===== src/rtl/alu_issue_stage_if.sv =====
// Issue-stage bundle: fetch-side handshake, regfile read ports and ALU-side outputs.
// Pure wiring, no state.
// Directions follow the data: master drives the fetch/execute side, slave is the stage.

`ifndef ALU_OP_DEFINES
`define ALU_OP_DEFINES
`define DATA_WIDTH_ALU_OP 5
`define ALU_OP_ADD   5'd0
`define ALU_OP_SUB   5'd1
`define ALU_OP_SLL   5'd2
`define ALU_OP_SLT   5'd3
`define ALU_OP_SLTU  5'd4
`define ALU_OP_XOR   5'd5
`define ALU_OP_SRL   5'd6
`define ALU_OP_SRA   5'd7
`define ALU_OP_OR    5'd8
`define ALU_OP_AND   5'd9
`define ALU_OP_ADDI  5'd10
`define ALU_OP_SLTI  5'd11
`define ALU_OP_SLTIU 5'd12
`define ALU_OP_XORI  5'd13
`define ALU_OP_ORI   5'd14
`define ALU_OP_ANDI  5'd15
`define ALU_OP_SLLI  5'd16
`define ALU_OP_SRLI  5'd17
`define ALU_OP_SRAI  5'd18
`define ALU_OP_LUI   5'd19
`define ALU_OP_AUIPC 5'd20
`endif

interface alu_issue_stage_if #(
  parameter int XLEN = 32
);
  logic                          flush;
  logic                          in_valid;
  logic                          in_ready;
  logic [XLEN-1:0]               in_insn;
  logic [XLEN-1:0]               in_pc;
  logic [4:0]                    rs1_addr;
  logic [4:0]                    rs2_addr;
  logic [XLEN-1:0]               rs1_data;
  logic [XLEN-1:0]               rs2_data;
  logic                          out_valid;
  logic                          out_ready;
  logic [`DATA_WIDTH_ALU_OP-1:0] alu_op;
  logic [XLEN-1:0]               alu_in_0;
  logic [XLEN-1:0]               alu_in_1;
  logic [4:0]                    rd_addr;
  logic                          rd_we;
  logic                          illegal;

  modport master (
    output flush, in_valid, in_insn, in_pc, rs1_data, rs2_data, out_ready,
    input  in_ready, rs1_addr, rs2_addr, out_valid, alu_op, alu_in_0, alu_in_1,
           rd_addr, rd_we, illegal
  );

  modport slave (
    input  flush, in_valid, in_insn, in_pc, rs1_data, rs2_data, out_ready,
    output in_ready, rs1_addr, rs2_addr, out_valid, alu_op, alu_in_0, alu_in_1,
           rd_addr, rd_we, illegal
  );
endinterface


===== src/rtl/alu_issue_stage.sv =====
// RV32I ALU issue stage: decodes OP-IMM/OP/LUI/AUIPC into ALU op + operands.
// Latency 1: an accepted instruction appears on the outputs the next cycle.
// 2-entry skid buffer; in_ready is registered and never depends on out_ready.

module alu_issue_stage #(
  parameter int XLEN        = 32,
  parameter int SUPPRESS_X0 = 1
) (
  input logic         clk,
  input logic         rst,
  alu_issue_stage_if.slave bus
);

  localparam logic [6:0] OPC_OP_IMM = 7'b0010011;
  localparam logic [6:0] OPC_OP     = 7'b0110011;
  localparam logic [6:0] OPC_LUI    = 7'b0110111;
  localparam logic [6:0] OPC_AUIPC  = 7'b0010111;

  typedef struct packed {
    logic [`DATA_WIDTH_ALU_OP-1:0] op;
    logic [XLEN-1:0]               in0;
    logic [XLEN-1:0]               in1;
    logic [4:0]                    rd;
    logic                          we;
    logic                          ill;
  } entry_t;

  typedef enum logic [1:0] {
    S_EMPTY = 2'd0,
    S_ONE   = 2'd1,
    S_TWO   = 2'd2
  } state_t;

  state_t state;
  entry_t head;
  entry_t skid;
  entry_t dec;
  logic   in_ready_q;
  logic   out_valid_q;
  logic   accept;
  logic   drain;

  logic [6:0]      opc;
  logic [2:0]      f3;
  logic [6:0]      f7;
  logic [XLEN-1:0] imm_i;
  logic [XLEN-1:0] shamt;
  logic            legal;

  assign opc   = bus.in_insn[6:0];
  assign f3    = bus.in_insn[14:12];
  assign f7    = bus.in_insn[31:25];
  assign imm_i = {{(XLEN-12){bus.in_insn[31]}}, bus.in_insn[31:20]};
  assign shamt = {{(XLEN-5){1'b0}}, bus.in_insn[24:20]};

  assign bus.rs1_addr  = bus.in_insn[19:15];
  assign bus.rs2_addr  = bus.in_insn[24:20];
  // Reset gates in_ready immediately so nothing is taken during a reset cycle.
  assign bus.in_ready  = in_ready_q & ~rst;
  assign bus.out_valid = out_valid_q;
  assign bus.alu_op    = head.op;
  assign bus.alu_in_0  = head.in0;
  assign bus.alu_in_1  = head.in1;
  assign bus.rd_addr   = head.rd;
  assign bus.rd_we     = head.we;
  assign bus.illegal   = head.ill;

  assign accept = bus.in_valid & bus.in_ready & ~bus.flush;
  assign drain  = out_valid_q & bus.out_ready;

  // Decode the offered instruction into an entry, using the same-cycle regfile data.
  always_comb begin
    dec     = '0;
    dec.op  = `ALU_OP_ADD;
    dec.rd  = bus.in_insn[11:7];
    legal   = 1'b1;
    case (opc)
      OPC_OP_IMM: begin
        dec.in0 = imm_i;
        dec.in1 = bus.rs1_data;
        case (f3)
          3'b000: dec.op = `ALU_OP_ADDI;
          3'b010: dec.op = `ALU_OP_SLTI;
          3'b011: dec.op = `ALU_OP_SLTIU;
          3'b100: dec.op = `ALU_OP_XORI;
          3'b110: dec.op = `ALU_OP_ORI;
          3'b111: dec.op = `ALU_OP_ANDI;
          3'b001: begin
            dec.op  = `ALU_OP_SLLI;
            dec.in0 = shamt;
            legal   = (f7 == 7'b0000000);
          end
          default: begin
            dec.in0 = shamt;
            if (f7 == 7'b0000000)      dec.op = `ALU_OP_SRLI;
            else if (f7 == 7'b0100000) dec.op = `ALU_OP_SRAI;
            else                       legal  = 1'b0;
          end
        endcase
      end
      OPC_OP: begin
        dec.in0 = bus.rs1_data;
        dec.in1 = bus.rs2_data;
        case (f3)
          3'b000: begin
            if (f7 == 7'b0000000)      dec.op = `ALU_OP_ADD;
            else if (f7 == 7'b0100000) dec.op = `ALU_OP_SUB;
            else                       legal  = 1'b0;
          end
          3'b101: begin
            if (f7 == 7'b0000000)      dec.op = `ALU_OP_SRL;
            else if (f7 == 7'b0100000) dec.op = `ALU_OP_SRA;
            else                       legal  = 1'b0;
          end
          default: begin
            legal = (f7 == 7'b0000000);
            case (f3)
              3'b001:  dec.op = `ALU_OP_SLL;
              3'b010:  dec.op = `ALU_OP_SLT;
              3'b011:  dec.op = `ALU_OP_SLTU;
              3'b100:  dec.op = `ALU_OP_XOR;
              3'b110:  dec.op = `ALU_OP_OR;
              default: dec.op = `ALU_OP_AND;
            endcase
          end
        endcase
      end
      OPC_LUI: begin
        dec.op  = `ALU_OP_LUI;
        dec.in0 = {bus.in_insn[31:12], 12'b0};
        dec.in1 = '0;
      end
      OPC_AUIPC: begin
        // The ALU applies the 12-bit shift itself for AUIPC.
        dec.op  = `ALU_OP_AUIPC;
        dec.in0 = {{(XLEN-20){1'b0}}, bus.in_insn[31:12]};
        dec.in1 = bus.in_pc;
      end
      default: legal = 1'b0;
    endcase

    if (!legal) begin
      dec.op  = `ALU_OP_ADD;
      dec.in0 = '0;
      dec.in1 = '0;
      dec.ill = 1'b1;
      dec.we  = 1'b0;
    end else begin
      dec.we  = !((SUPPRESS_X0 != 0) && (bus.in_insn[11:7] == 5'd0));
    end
  end

  // Occupancy FSM with head/skid storage; flush and reset empty it.
  always_ff @(posedge clk) begin
    if (rst) begin
      state       <= S_EMPTY;
      head        <= '0;
      skid        <= '0;
      out_valid_q <= 1'b0;
      in_ready_q  <= 1'b1;
    end else if (bus.flush) begin
      state       <= S_EMPTY;
      out_valid_q <= 1'b0;
      in_ready_q  <= 1'b1;
    end else begin
      case (state)
        S_EMPTY: begin
          if (accept) begin
            head        <= dec;
            state       <= S_ONE;
            out_valid_q <= 1'b1;
          end
        end
        S_ONE: begin
          if (accept && drain) begin
            head <= dec;
          end else if (accept) begin
            skid       <= dec;
            state      <= S_TWO;
            in_ready_q <= 1'b0;
          end else if (drain) begin
            state       <= S_EMPTY;
            out_valid_q <= 1'b0;
          end
        end
        S_TWO: begin
          if (drain) begin
            head       <= skid;
            state      <= S_ONE;
            in_ready_q <= 1'b1;
          end
        end
        default: begin
          state       <= S_EMPTY;
          out_valid_q <= 1'b0;
          in_ready_q  <= 1'b1;
        end
      endcase
    end
  end

endmodule

===== src/flat_wrapper.sv =====
// flat-port wrapper written by rule: the top's interface ports become plain ports
module alu_issue_stage_flat 
#(
  parameter int XLEN        = 32,
  parameter int SUPPRESS_X0 = 1
)
  (clk, rst, bus_flush, bus_in_valid, bus_in_insn, bus_in_pc, bus_rs1_data, bus_rs2_data, bus_out_ready, bus_in_ready, bus_rs1_addr, bus_rs2_addr, bus_out_valid, bus_alu_op, bus_alu_in_0, bus_alu_in_1, bus_rd_addr, bus_rd_we, bus_illegal);
  alu_issue_stage_if #(.XLEN(XLEN)) bus_i ();
  input logic clk;
  input logic rst;
  input wire logic [$bits(bus_i.flush)-1:0] bus_flush;
  input wire logic [$bits(bus_i.in_valid)-1:0] bus_in_valid;
  input wire logic [$bits(bus_i.in_insn)-1:0] bus_in_insn;
  input wire logic [$bits(bus_i.in_pc)-1:0] bus_in_pc;
  input wire logic [$bits(bus_i.rs1_data)-1:0] bus_rs1_data;
  input wire logic [$bits(bus_i.rs2_data)-1:0] bus_rs2_data;
  input wire logic [$bits(bus_i.out_ready)-1:0] bus_out_ready;
  output wire logic [$bits(bus_i.in_ready)-1:0] bus_in_ready;
  output wire logic [$bits(bus_i.rs1_addr)-1:0] bus_rs1_addr;
  output wire logic [$bits(bus_i.rs2_addr)-1:0] bus_rs2_addr;
  output wire logic [$bits(bus_i.out_valid)-1:0] bus_out_valid;
  output wire logic [$bits(bus_i.alu_op)-1:0] bus_alu_op;
  output wire logic [$bits(bus_i.alu_in_0)-1:0] bus_alu_in_0;
  output wire logic [$bits(bus_i.alu_in_1)-1:0] bus_alu_in_1;
  output wire logic [$bits(bus_i.rd_addr)-1:0] bus_rd_addr;
  output wire logic [$bits(bus_i.rd_we)-1:0] bus_rd_we;
  output wire logic [$bits(bus_i.illegal)-1:0] bus_illegal;
  assign bus_i.flush = bus_flush;
  assign bus_i.in_valid = bus_in_valid;
  assign bus_i.in_insn = bus_in_insn;
  assign bus_i.in_pc = bus_in_pc;
  assign bus_i.rs1_data = bus_rs1_data;
  assign bus_i.rs2_data = bus_rs2_data;
  assign bus_i.out_ready = bus_out_ready;
  assign bus_in_ready = bus_i.in_ready;
  assign bus_rs1_addr = bus_i.rs1_addr;
  assign bus_rs2_addr = bus_i.rs2_addr;
  assign bus_out_valid = bus_i.out_valid;
  assign bus_alu_op = bus_i.alu_op;
  assign bus_alu_in_0 = bus_i.alu_in_0;
  assign bus_alu_in_1 = bus_i.alu_in_1;
  assign bus_rd_addr = bus_i.rd_addr;
  assign bus_rd_we = bus_i.rd_we;
  assign bus_illegal = bus_i.illegal;
  alu_issue_stage #(.XLEN(XLEN), .SUPPRESS_X0(SUPPRESS_X0)) u_core (.clk(clk), .rst(rst), .bus(bus_i));
endmodule

===== config.mk =====
export PLATFORM = asap7
export DESIGN_NAME = alu_issue_stage_flat
export DESIGN_NICKNAME = d
export VERILOG_FILES = /design/src/rtl/alu_issue_stage_if.sv /design/src/rtl/alu_issue_stage.sv /design/src/flat_wrapper.sv
export SDC_FILE = /design/constraint.sdc
export NUM_CORES = 1
export LEC_CHECK = 0
export ABC_AREA = 1
export BUFFER_PORTS_ARGS = -buffer_cell BUFx2_ASAP7_75t_R
export CAP_MARGIN = 0
export CORE_UTILIZATION = 35
export CORNER = BC
export CTS_CLUSTER_DIAMETER = 15
export DETAILED_ROUTE_END_ITERATION = 8
export PLACE_DENSITY = 0.64
export SLEW_MARGIN = 20
export SYNTH_ARGS = -nofsm -noshare
export SYNTH_HDL_FRONTEND = slang
export SYNTH_SLANG_ARGS = --single-unit

===== constraint.sdc =====
# times in ps, capacitances in fF
create_clock -name clk -period 555 [get_ports clk]
set_clock_uncertainty 10 [all_clocks]
set_input_delay 55.5 -clock clk [delete_from_list [all_inputs] [get_ports clk]]
set_output_delay 55.5 -clock clk [all_outputs]
set_load 2 [all_outputs]

# ---- Yosys cells after proc, flatten, opt, wreduce, memory -nomap -nowiden
# Index checks and enable logic that the tools add are counted.
dict set report totals {
  out_inout_bits 88
  regBits 156
  input_bits 133
}
dict set report classes {
  n_eq_ne 22
  n_reduce_logical 16
  mux 38
  bitwise 9
}
# cell count
set op_table {}
lappend op_table {{case mux 69 bit (4 select lines)} 1}
lappend op_table {{2-to-1 mux 76 bit} 3}
lappend op_table {{case mux 76 bit (3 select lines)} 1}
lappend op_table {{2-to-1 mux 69 bit} 1}
lappend op_table {{case mux 5 bit (7 select lines)} 1}
lappend op_table {{2-to-1 mux 32 bit} 1}
lappend op_table {{equality test 7 x 6 -> 1 bit (second input constant)} 3}
lappend op_table {{2-to-1 mux 5 bit} 4}
lappend op_table {{case mux 4 bit (5 select lines)} 1}
lappend op_table {{equality test 7 x 5 -> 1 bit (second input constant)} 2}
lappend op_table {{2-to-1 mux 1 bit} 13}
lappend op_table {{equality test 3 bit (second input constant)} 4}
lappend op_table {{AND reduction 4 bit} 3}
lappend op_table {{2-to-1 mux 2 bit} 5}
lappend op_table {{inequality test 2 x 1 -> 1 bit (second input constant)} 5}
lappend op_table {{case mux 5 bit (2 select lines)} 1}
lappend op_table {{AND reduction 5 bit} 2}
lappend op_table {{case mux 1 bit (3 select lines)} 3}
lappend op_table {{zero test 7 bit} 1}
lappend op_table {{equality test 3 x 2 -> 1 bit (second input constant)} 2}
lappend op_table {{case mux 2 bit (3 select lines)} 1}
lappend op_table {{OR reduction 2 bit} 3}
lappend op_table {{OR reduction 6 bit} 1}
lappend op_table {{zero test 5 bit} 1}
lappend op_table {{other kinds (14)} 22}

# ---- Depth between registers and ports, before layout
# Gate-level depths: netlist of run 1.
dict set report logic_depth {
  depth_word 8
  depth_mapped 11
  mapped_depth_nobuf 10
}

# ---- Worst setup path before layout of run 1
# No wires, ideal clock.
dict set report synth_timing {
  path_kind {input -> register}
  startpoint {input port bus_in_insn[1]}
  endpoint {register u_core.head, in the netlist u_core.bus.alu_in_0[1]}
  path_slack_ps 317.7
  arrival_time_ps 212.6
  path_buffers 3
  cell_stages 10
  path_cell_list {AND2x2 > NAND2x1 > BUFx6f > NOR2x2 > BUFx3 > BUFx3 > NAND2x1 > NAND3x1 > NAND3x1 > AOI21x1}
}
dict set report synth_between {
  elab_chain_cells 6
  word_cells_on_any_way 11
  cone_classes {eq/ne: 4; mux: 6; reduce/logical: 1}
}
# element line
set synth_lines {}
lappend synth_lines {{from (decl)} flat_wrapper.sv:13} ;# input wire logic [$bits(bus_i.in_insn)-1:0] bus_in_insn;
lappend synth_lines {{equality test 7 x 6 -> 1 bit or equality test 7 x 5 -> 1 bit (tied branches)} alu_issue_stage.sv:77} ;# case (opc)
lappend synth_lines {{OR reduction 2 bit (no source line)} --}
lappend synth_lines {{case mux 1 bit (3 select lines)} alu_issue_stage.sv:77}
lappend synth_lines {{2-to-1 mux 69 bit *} alu_issue_stage.sv:142} ;# if (!legal) begin
lappend synth_lines {{2-to-1 mux 76 bit, on equally long branches} {alu_issue_stage.sv:175, alu_issue_stage.sv:168}}
lappend synth_lines {{case mux 76 bit (3 select lines) *} alu_issue_stage.sv:166} ;# case (state)
lappend synth_lines {{to (signal assigned)} alu_issue_stage.sv:188} ;# head <= skid;
lappend synth_lines {{to (decl)} alu_issue_stage.sv:35} ;# entry_t head;
# Mark *: on every way between the ends. The rest lies on a longest branch, timed or not. The select of a mux whose other input is x is not followed.
# A chain may end at the register's enable or synchronous reset.

# ---- Worst setup path after layout of run 1
dict set report layout_timing {
  startpoint {register u_core.state[1]}
  endpoint {register u_core.head, in the netlist u_core.bus.alu_in_1[8]}
}
dict set report layout_between {
  elab_chain_cells 3
  word_cells_on_any_way 9
  cone_classes {eq/ne: 5; mux: 1; reduce/logical: 3}
}
# element line
set layout_lines {}
lappend layout_lines {{from (decl)} alu_issue_stage.sv:34} ;# state_t state;
lappend layout_lines {{from (signal assigned)} alu_issue_stage.sv:156} ;# state <= S_EMPTY;
lappend layout_lines {{from (signal assigned)} alu_issue_stage.sv:162} ;# state <= S_EMPTY;
lappend layout_lines {{from (signal assigned)} alu_issue_stage.sv:170} ;# state <= S_ONE;
lappend layout_lines {{equality test 2 bit (tied with other cells)} alu_issue_stage.sv:166}
lappend layout_lines {{inequality test 2 x 1 -> 1 bit (no source line) or nonzero test 3 bit (tied branches)} --}
lappend layout_lines {{AND reduction 5 bit (no source line)} --}
# Several ways; a longest one is shown, not always the timed one.

==> flow_summary_export.csv, run 1 <==
group,metric,value,unit
timing,maxSlewViolCount,0,
worst_setup_path,path_class,"flip-flop to flip-flop",
synthesis,synth_nets,1432,
routing,routed_wl,4.01,mm
floorplanning,die_y,23.3,microns
global_routing,overflow,0,
power,p_switching,0.000290,W
worst_setup_path,r2r_cells,9,
clock_network,clock_sinks,156,
worst_setup_path,arrival,440,ps
worst_setup_path,worstPathMaxFanout,49,
place,hpwlAfterDp,2.98,mm
routing,drc,0,
synthesis,synth_area_per_cell,0.122,sq um
synthesis,synth_area,159,sq um
synthesis,yosysWarnings,1,
clock_network,cts_root_buffer,"BUFx8",
global_routing,gr-usage-all-layers,8.95,%
power,p_per_area,6670,nW/um^2
synthesis,ys_top_cells_by_area,"DFFHQNx1, NAND2x1, NAND3x1, AOI21x1, NOR2x1",
timing,finalCritPeriodShare,72.2,%
routing,wl_m2,1.58,mm
place,port-buffer-count,220,
timing,tightest_slew,238,ps
worst_setup_path,worstSetupEndpointType,"flip-flop",
hold_path,hold_path_class,"input pin to flip-flop",
global_routing,grt_pass1_wl,5.99,mm
timing,tns,0,ps
clock_network,clk_latency,60,ps
worst_setup_path,path_buf_inv,3,
power,intPower,0.000920,W
routing,via_per_inst,7.13,
layout,fin_util,40.5,%
synthesis,ys_types,28,
layout,syn_to_final_growth,14.1,%
worst_setup_path,cp_top_family,"buffers and inverters",
routing,dr_wl_m3,1.88,mm
worst_setup_path,worst_path_max_delay_cell,"INVx3",
clock_network,h-tree-depth,4,
synthesis,async_flop_share,0,%
timing,finalSetupViolCount,0,
synthesis,synth_largest_area_cell,"DFFHQNx1",
clock_network,ctsHoldBuffers,0,
routing,firstDrtPassIters,4,
clock_network,clock_path_buffers,2,
power,clock_power_share,51.7,%
power,ir_worst_vdd,3.32,mV
floorplanning,die_area,544,sq um
outcome,status,"finished clean",
synthesis,ys_seq_area_share,28.6,%
floorplanning,initial_core_util,35.5,%
synthesis,ys.flop_type,"DFFHQNx1",
routing,antenna_left,0,
global_routing,first_global_vias,10618,
floorplanning,ios,221,
worst_setup_path,path_cells,"INVx1 -> NAND2x2 -> AO21x1 -> NAND3x1 -> NOR2x2 -> INVx3 -> BUFx3 -> NOR2x1 -> AOI21x1",
place,gp_congestion,0.588,
synthesis,synth_top_area_share,28.6,%
clock_network,cts_resized,0,
floorplanning,coreArea,448,sq um
hold_path,min_path_cells,2,
clock_network,clk_pin_slew,12,ps
timing,relSlewSlack,25.8,%
synthesis,syn-instance-count,1299,
layout,diodes,0,
layout,drive_gt1_share,21.2,%
worst_setup_path,worstPathRequired,594,ps
worst_setup_path,cpPeakStageDelay,60,ps
routing,wl_m4,403,microns
worst_setup_path,crit_cells,9,
timing,clock.fmax,2490,MHz
floorplanning,die_x,23.3,microns
clock_network,cts_tree,"done",
routing,drt-initial-drc-count,176,
routing,highest_layer,"M5",
layout,final_nets,1579,
global_routing,grt_max_degree,84,
power,power.leakage,112,nW
timing,finalCriticalPeriod,401,ps
worst_setup_path,critPathLaunchType,"flip-flop",
timing,final-hold-violation-count,0,
clock_network,cts_buffers,17,
power,combPwrFrac,11.5,%
power,p_seq_share,36.8,%
clock_network,cts_setup_buffers,0,
routing,routedWlPerCell,2.48,microns
routing,vias,11502,
job,maxCapViolCount,0,
power,netSwitchingFraction,23.9,%
timing,rsz0062_at_grt,"false",
floorplanning,fp-row-count,78,
synthesis,ys_ff_latch,156,
==> routing by layer <==
metal / up-vias / GRT usage [%]
M4: 141 / 3.67
M5: 0 / 2.31
M1: 4503 / -
M3: 597 / 17.2
M6: 0 / 0
M7: - / 0
M2: 6261 / 20.7
==> worst paths after layout <==
path	from	end	slack, ps
worst max-delay path	u_core.state[1]	u_core.bus.alu_in_1[8]	154
worst min-delay path	bus_in_insn[9]	u_core.skid[4]	9
worst max register to register	u_core.state[1]	u_core.bus.alu_in_1[8]	154
worst min register to register	u_core.bus.alu_in_1[22]	u_core.bus.alu_in_1[22]	37
==> stage by stage <==
stage               hold slack (ps)  instances  instance area, sq um  power, W  setup slack (ps)
floorplan                      35.8       1299                   159  0.000546               318
CTS                            6.72       1611                   181   0.00122               164
detailed placement             36.6       1581                   172  0.000598               152
finish                         8.77       1613                   181   0.00121               154
global placement               36.3       1581                   172  0.000597               151
global route                   6.64       1613                   181   0.00124               138
==> area by class of cell <==
| type | instances | area (sq um) |
|---|---|---|
| Clock buffer | 26 | 8.11 |
| Multi-Input combinational cell | 914 | 98.9 |
| Sequential cell | 156 | 45.5 |
| Fill cell | 2152 | 267 |
| Tap cell | 156 | 4.55 |
| Clock inverter | 4 | 0.335 |
| Inverter | 117 | 5.22 |
| Timing Repair Buffer | 240 | 18.8 |
==> cell usage after synthesis (2+ instances only) <==
library cell,instances
OAI21x1,83
AND2x2,10
NOR2x2,5
AO21x1,78
AOI21x1,149
NOR2x1,177
NAND2x1,229
AOI22x1,24
BUFx4f,7
OA21x2,8
INVx2,2
BUFx12f,2
NOR3x1,16
OA211x2,5
BUFx6f,8
BUFx2,82
AND3x1,4
INVx1,114
NAND2x2,4
NAND3x1,111
OR5x1,2
DFFHQNx1,156
AND4x1,2
AOI211x1,5
BUFx3,13
==> cells by family (layout without fill, tap and decap cells) <==
kind of cell / after synthesis / after routing / share of synthesized area [%]
buffers and inverters: 229 / 387 / 9.30
AOI/OAI and AO/OA: 353 / 353 / 25.0
DFF: 156 / 156 / 28.6
and+or+nand+nor: 561 / 561 / 37.1
==> flip-flops by register name, summed over array words and instances (netlist names) <==
name / cells
u_core.bus.alu_in_0: 32
u_core.bus.alu_in_1: 32
u_core.bus.out_valid: 1
u_core.state: 2
u_core.bus.illegal: 1
u_core.bus.alu_op: 5
u_core.in_ready_q: 1
u_core.skid: 76
u_core.bus.rd_we: 1
u_core.bus.rd_addr: 5
==> power by group through the flow <==
stage	registers [W]	logic, W	clock network, W
finish	0.000446	0.000139	0.000626
global route	0.000446	0.000146	0.000645
CTS	0.000446	0.000140	0.000630
detailed placement	0.000458	0.000140	0
global placement	0.000458	0.000139	0
floorplan	0.000458	0.0000880	0
==> cells in the final DEF, fill, tap and decap left out, types with 2 or more instances in the layout <==
cell type and count:
AND2x2 10, AND3x1 4, AND4x1 2, AO21x1 78
AOI211x1 5, AOI21x1 149, AOI22x1 24, BUFx12 2
BUFx16f 18, BUFx2 222, BUFx24 6, BUFx3 13
BUFx6f 4, DFFHQNx1 156, INVx1 112, INVx2 3
INVx3 5, NAND2x1 228, NAND2x2 5, NAND3x1 111
NOR2x1 176, NOR2x2 6, NOR3x1 16, OA211x2 5
OA21x2 8, OAI21x1 83, OR5x1 2
(Power assumes the default switching activity.)
==> run 2, diff against run 1 <==
--- a/config.mk
+++ b/config.mk
@@ -5,14 +5,14 @@
 export SDC_FILE = /design/constraint.sdc
 export NUM_CORES = 1
 export LEC_CHECK = 0
-export ABC_AREA = 1
+export ABC_AREA = 0
 export BUFFER_PORTS_ARGS = -buffer_cell BUFx2_ASAP7_75t_R
 export CAP_MARGIN = 0
 export CORE_UTILIZATION = 35
 export CORNER = BC
 export CTS_CLUSTER_DIAMETER = 15
 export DETAILED_ROUTE_END_ITERATION = 8
-export PLACE_DENSITY = 0.64
+export PLACE_DENSITY = 0.67
 export SLEW_MARGIN = 20
 export SYNTH_ARGS = -nofsm -noshare
 export SYNTH_HDL_FRONTEND = slang
==> constraint.sdc (replaced) <==
# times in ps, capacitances in fF
create_clock -name clk -period 350 [get_ports clk]
set_clock_uncertainty 10 [all_clocks]
set_input_delay 35 -clock clk [delete_from_list [all_inputs] [get_ports clk]]
set_output_delay 35 -clock clk [all_outputs]
set_load 2 [all_outputs]
==> flow_summary_export.csv, run 2 <==
group,metric,value,unit
outcome,status,"finished clean",
synthesis,synth_comb_area_leader,"compound AO/OA/AOI/OAI gates",
routing,antenna_left,0,
synthesis,ys.flop_type,"DFFHQNx1",
clock_network,clk_latency,64,ps
power,p_per_area,10600,nW/um^2
clock_network,clock_sinks,156,
synthesis,ys_seq_area_share,35.3,%
synthesis,synth_top_area_share,35.3,%
floorplanning,die_area,449,sq um
place,gp_congestion,0.561,
worst_setup_path,r2r-end,"u_core.skid[0]",
synthesis,synth_most_common_cell,"DFFHQNx1",
synthesis,synth_area_per_cell,0.133,sq um
synthesis,yosysWarnings,1,
timing,clock.fmax,3160,MHz
clock_network,clock_path_buffers,2,
worst_setup_path,critPathLaunchType,"flip-flop",
worst_setup_path,path_class,"flip-flop to flip-flop",
worst_setup_path,r2r_cells,6,
layout,final_cell_mix,"BUFx2, DFFHQNx1, AO21x1",
synthesis,ys_top_cells_by_area,"DFFHQNx1, AO21x1, OAI22x1, OA22x2, AOI21x1",
clock_network,cts_buffers,17,
timing,rsz0062_at_grt,"false",
routing,firstDrtPassIters,4,
worst_setup_path,reg2reg_from,"u_core.state[1]",
timing,finalCritPeriodShare,90.4,%
layout,final_nets,1399,
worst_setup_path,worstPathRequired,399,ps
timing,finalCriticalPeriod,317,ps
layout,syn_to_final_growth,24.7,%
place,place_area,144,sq um
power,power.leakage,98.5,nW
floorplanning,coreArea,361,sq um
worst_setup_path,arrival,366,ps
layout,final_area,160,sq um
job,maxCapViolCount,0,
clock_network,clk_pin_slew,14,ps
power,power.total,0.00171,W
routing,routed_wl,3.77,mm
synthesis,synth-xor-area-share,0.125,%
clock_network,cts_tree,"done",
layout,largest_reg_flops,76,
synthesis,syn-instance-count,967,
routing,drc,0,
layout,final_common_cell,"BUFx2",
synthesis,ys_ff_latch,156,
clock_network,cts_root_buffer,"BUFx4",
timing,tns,0,ps
place,hpwlAfterDp,2.68,mm
floorplanning,die_x,21.2,microns
global_routing,grt_pass1_wl,5.64,mm
timing,maxSlewViolCount,0,
layout,regMostFlops,"u_core.skid",
worst_setup_path,reg2reg_setup_slack,33,ps
worst_setup_path,worstPathMaxFanout,26,
routing,via_per_inst,7.62,
clock_network,h-tree-depth,4,
synthesis,synth_compound_area_share,42.4,%
timing,tightest_slew,161,ps
floorplanning,die_y,21.2,microns
global_routing,grt_max_degree,92,
layout,diodes,0,
global_routing,overflow,0,
routing,vias,10814,
clock_network,cts_resized,0,
layout,drive_gt1_share,47.0,%
synthesis,yosys.area_share.simple,12.4,%
global_routing,first_global_vias,10115,
global_routing,gr-usage-all-layers,9.95,%
floorplanning,initial_core_util,35.6,%
synthesis,synth_nets,1100,
timing,relSlewSlack,49.6,%
power,ir_worst_vdd,3.25,mV
worst_setup_path,worstSetupEndpointType,"flip-flop",
timing,finalSetupViolCount,0,
hold_path,hold_path_class,"input pin to flip-flop",
routing,drt-initial-drc-count,209,
synthesis,ys_types,37,
worst_setup_path,cp-startpoint,"u_core.state[1]",
routing,routedWlPerCell,2.66,microns
synthesis,synth_area,129,sq um
floorplanning,fp-row-count,70,
synthesis,synth_commonest_cells,"DFFHQNx1, AO21x1, INVx1, AND2x2, BUFx2",
synthesis,synth_largest_area_cell,"DFFHQNx1",
hold_path,min_path_cells,4,
timing,final-hold-violation-count,0,
floorplanning,ios,221,
worst_setup_path,cp-endpoint,"u_core.skid[0]",
synthesis,async_flop_share,0,%
synthesis,synth_adder_area_share,0,%
place,port-buffer-count,220,
run 2: cell count changes after synthesis, sizes merged, moves of 73 or more:
cell / previous run / this run
NAND2: 233 / 19
AND2: 10 / 85
NOR2: 182 / 12
OAI21: 83 / 10
NAND3: 111 / 6
AOI21: 149 / 75
run 2: stage by stage:
| step | setup slack [ps] | hold WS [ps] | utilization [%] | std cells |
|---|---|---|---|---|
| finish | 33.4 | 3.79 | 44.4 | 1419 |
| global route | 43.1 | 0.578 | 44.4 | 1419 |
| CTS | 56.7 | 0.0162 | 44.4 | 1418 |
| detailed placement | 55.5 | 25.1 | 39.7 | 1247 |
| global placement | 57.7 | 24.7 | 39.7 | 1247 |
| floorplan | 115 | 24.0 | - | 967 |
run 2: worst min-delay path by stage:
stage                     start         endpoint  slack, ps
6_report       bus_rs1_data[11]  u_core.skid[50]          4
3_5_place_dp    u_core.skid[11]  u_core.skid[11]         25
5_1_grt         bus_in_insn[23]  u_core.skid[62]        0.6
3_3_place_gp    u_core.skid[25]  u_core.skid[25]         25
4_1_cts         bus_in_insn[24]  u_core.skid[43]       0.02
2_1_floorplan   u_core.skid[10]  u_core.skid[10]         24
run 2: layout make-up:
| type | instances | area (sq um) |
|---|---|---|
| fillers | 1811 | 201 |
| multi-input cells | 613 | 70.8 |
| flip-flops and latches | 156 | 45.5 |
| repair buffers | 386 | 29.3 |
| clock buffers | 23 | 5.10 |
| well taps | 140 | 4.08 |
| inverters | 92 | 4.05 |
| clock inverters | 9 | 1.65 |
run 2: cells by family (layout without fill, tap and decap cells):
kind of cell	count (synthesis)	count (layout)
buffers and inverters	198	510
flip-flops	156	156
XOR/XNOR	1	1
AND/OR/NAND/NOR	171	171
AO/OA/AOI/OAI	441	441
run 2: timing repair:
item	CTS	global route
endpoints found under the hold margin	116	1
hold buffers	139	1
setup buffers	0	0
setup endpoints to repair	0	0
run 2: worst max-delay path: stages, from the launching register on:
cell and delay (ps):
DFFHQNx1 52, INVx2 14, OR5x1 45, OR2x2 41, AO211x2 44, BUFx6f 29
OA211x2 46
run 2: layer usage:
layer	track usage [%]	vias up	wire length, microns
M2	22.1	5848	1410
M7	0	-	0
M1	-	4067	-
M3	20.1	737	1830
M4	3.30	162	384
M5	3.01	0	156
M6	0	0	0
run 2: report_power, final:
part | switching (W) | internal, W | total (W)
sequential | 0.00000696 | 0.000688 | 0.000695
clock | 0.000308 | 0.000436 | 0.000744
combinational | 0.000141 | 0.000126 | 0.000268
total | 0.000456 | 0.00125 | 0.00171
==> run 3, diff against run 2 <==
--- a/config.mk
+++ b/config.mk
@@ -5,14 +5,14 @@
 export SDC_FILE = /design/constraint.sdc
 export NUM_CORES = 1
 export LEC_CHECK = 0
-export ABC_AREA = 0
+export ABC_AREA = 1
 export BUFFER_PORTS_ARGS = -buffer_cell BUFx2_ASAP7_75t_R
 export CAP_MARGIN = 0
 export CORE_UTILIZATION = 35
 export CORNER = BC
 export CTS_CLUSTER_DIAMETER = 15
 export DETAILED_ROUTE_END_ITERATION = 8
-export PLACE_DENSITY = 0.67
+export PLACE_DENSITY = 0.66
 export SLEW_MARGIN = 20
 export SYNTH_ARGS = -nofsm -noshare
 export SYNTH_HDL_FRONTEND = slang
==> flow_summary_export.csv, run 3 (synthesis results as in run 1) <==
group,metric,value,unit
routing,firstDrtPassIters,4,
layout,diodes,0,
routing,wl_m4,397,microns
routing,via_per_inst,7.03,
hold_path,hold_path_class,"input pin to flip-flop",
worst_setup_path,worstSetupEndpointType,"flip-flop",
timing,finalCriticalPeriod,282,ps
layout,drive_gt1_share,24.8,%
timing,relSlewSlack,37.6,%
layout,regMostFlops,"u_core.skid",
worst_setup_path,path_cells,"INVx1 -> NAND2x2 -> AO21x1 -> NAND3x1 -> NOR2x2 -> BUFx24 -> OAI21x1 -> AOI21x1",
outcome,status,"finished clean",
worst_setup_path,worst_path_max_delay_cell,"DFFHQNx1",
clock_network,cts_resized,0,
power,power.leakage,117,nW
routing,dr_wl_m3,1.91,mm
floorplanning,die_y,23.3,microns
routing,drc,0,
floorplanning,initial_core_util,35.5,%
timing,finalCritPeriodShare,80.6,%
place,gp_congestion,0.625,
clock_network,cts_setup_buffers,0,
global_routing,grt_max_degree,86,
place,port-buffer-count,220,
clock_network,ctsHoldBuffers,45,
timing,final-hold-violation-count,0,
layout,largest_reg_flops,76,
global_routing,overflow,0,
clock_network,clk_latency,60,ps
clock_network,clock_sinks,156,
timing,tns,0,ps
clock_network,cts_root_buffer,"BUFx8",
clock_network,clock_path_buffers,2,
floorplanning,die_area,544,sq um
routing,routedWlPerCell,2.42,microns
global_routing,gr-usage-all-layers,9.14,%
place,hpwlAfterDp,3.07,mm
place,dp.cells,1603,
layout,final_nets,1648,
timing,tightest_slew,200,ps
clock_network,h-tree-depth,4,
layout,syn_to_final_growth,17.6,%
worst_setup_path,worstPathRequired,394,ps
timing,rsz0062_at_grt,"false",
power,p_per_area,10100,nW/um^2
clock_network,cts_tree,"done",
floorplanning,die_x,23.3,microns
worst_setup_path,arrival,326,ps
timing,finalSetupViolCount,0,
global_routing,grt_pass1_wl,6.12,mm
clock_network,cts_buffers,17,
floorplanning,coreArea,448,sq um
routing,antenna_left,0,
worst_setup_path,critPathLaunchType,"flip-flop",
routing,drt-initial-drc-count,232,
routing,wl_m2,1.58,mm
timing,maxSlewViolCount,0,
routing,vias,11831,
worst_setup_path,worstPathMaxFanout,81,
floorplanning,fp-row-count,78,
timing,clock.fmax,3550,MHz
layout,final_common_cell,"BUFx2",
clock_network,clk_pin_slew,10,ps
worst_setup_path,cpPeakStageDelay,41,ps
worst_setup_path,path_class,"flip-flop to flip-flop",
job,maxCapViolCount,0,
power,ir_worst_vdd,4.78,mV
floorplanning,ios,221,
global_routing,first_global_vias,11043,
layout,final_cell_mix,"BUFx2, NAND2x1, NOR2x1",
routing,routed_wl,4.07,mm
layout,final_cells,1683,
==> run 3: changes by cell type in the layout (fill, tap and decap cells not counted), sizes merged, moves of 74 or more <==
cell / change
AND2: -75
AOI21: +74
NAND2: +214
NAND3: +105
NOR2: +170
==> run 3: worst paths after layout <==
path / from / end / slack, ps / cells past startpoint
worst max-delay path: u_core.state[1] / u_core.bus.alu_in_1[6] / 68 / 8
worst min-delay path: bus_rs2_data[18] / u_core.skid[25] / 3 / 5
worst max register to register: u_core.state[1] / u_core.bus.alu_in_1[6] / 68 / 8
worst min register to register: u_core.bus.alu_in_0[17] / u_core.bus.alu_in_0[17] / 37 / 3
==> run 3: area by class of cell <==
type	count	area, sq um
Fill cell	2164	261
Multi-Input combinational cell	914	98.9
Sequential cell	156	45.5
Timing Repair Buffer	309	24.6
Clock buffer	27	7.77
Inverter	117	5.22
Tap cell	156	4.55
Clock inverter	4	0.569
==> run 3: where the power goes <==
| group | total (W) | leakage, nW | switching [W] | internal (W) |
|---|---|---|---|---|
| registers | 0.000707 | 25.6 | 0.00000566 | 0.000701 |
| clock network | 0.000955 | 8.06 | 0.000311 | 0.000643 |
| logic | 0.000231 | 83.6 | 0.000142 | 0.0000886 |
==> run 3: layer usage <==
metal  part of all wire, %  GRT usage, %  vias to the layer above
M1                       -             -                     4642
M2                      39          20.8                     6369
M3                      47          17.6                      656
M4                     9.8          3.54                      158
M5                     4.3          2.74                        4
M6                       0             0                        2
M7                    0.12         0.115                        -
==> run 3: metrics by stage <==
step	utilization (%)	setup WS (ps)	power (W)	hold slack (ps)	area, sq um
global route	41.8	53.0	0.00193	0.225	187
floorplan	-	128	0.000866	32.2	159
finish	41.8	68.0	0.00189	3.30	187
CTS	41.6	96.5	0.00190	0.0341	187
detailed placement	39.0	60.3	0.000949	36.6	175
global placement	39.0	63.3	0.000948	36.3	175
==> run 3: worst max-delay path, delay by kind of cell (launching register included) <==
kind                   cells  cell delay (ps)
AO/OA/AOI/OAI              3               65
buffers and inverters      2               46
flip-flops                 1               41
AND/OR/NAND/NOR            3               51
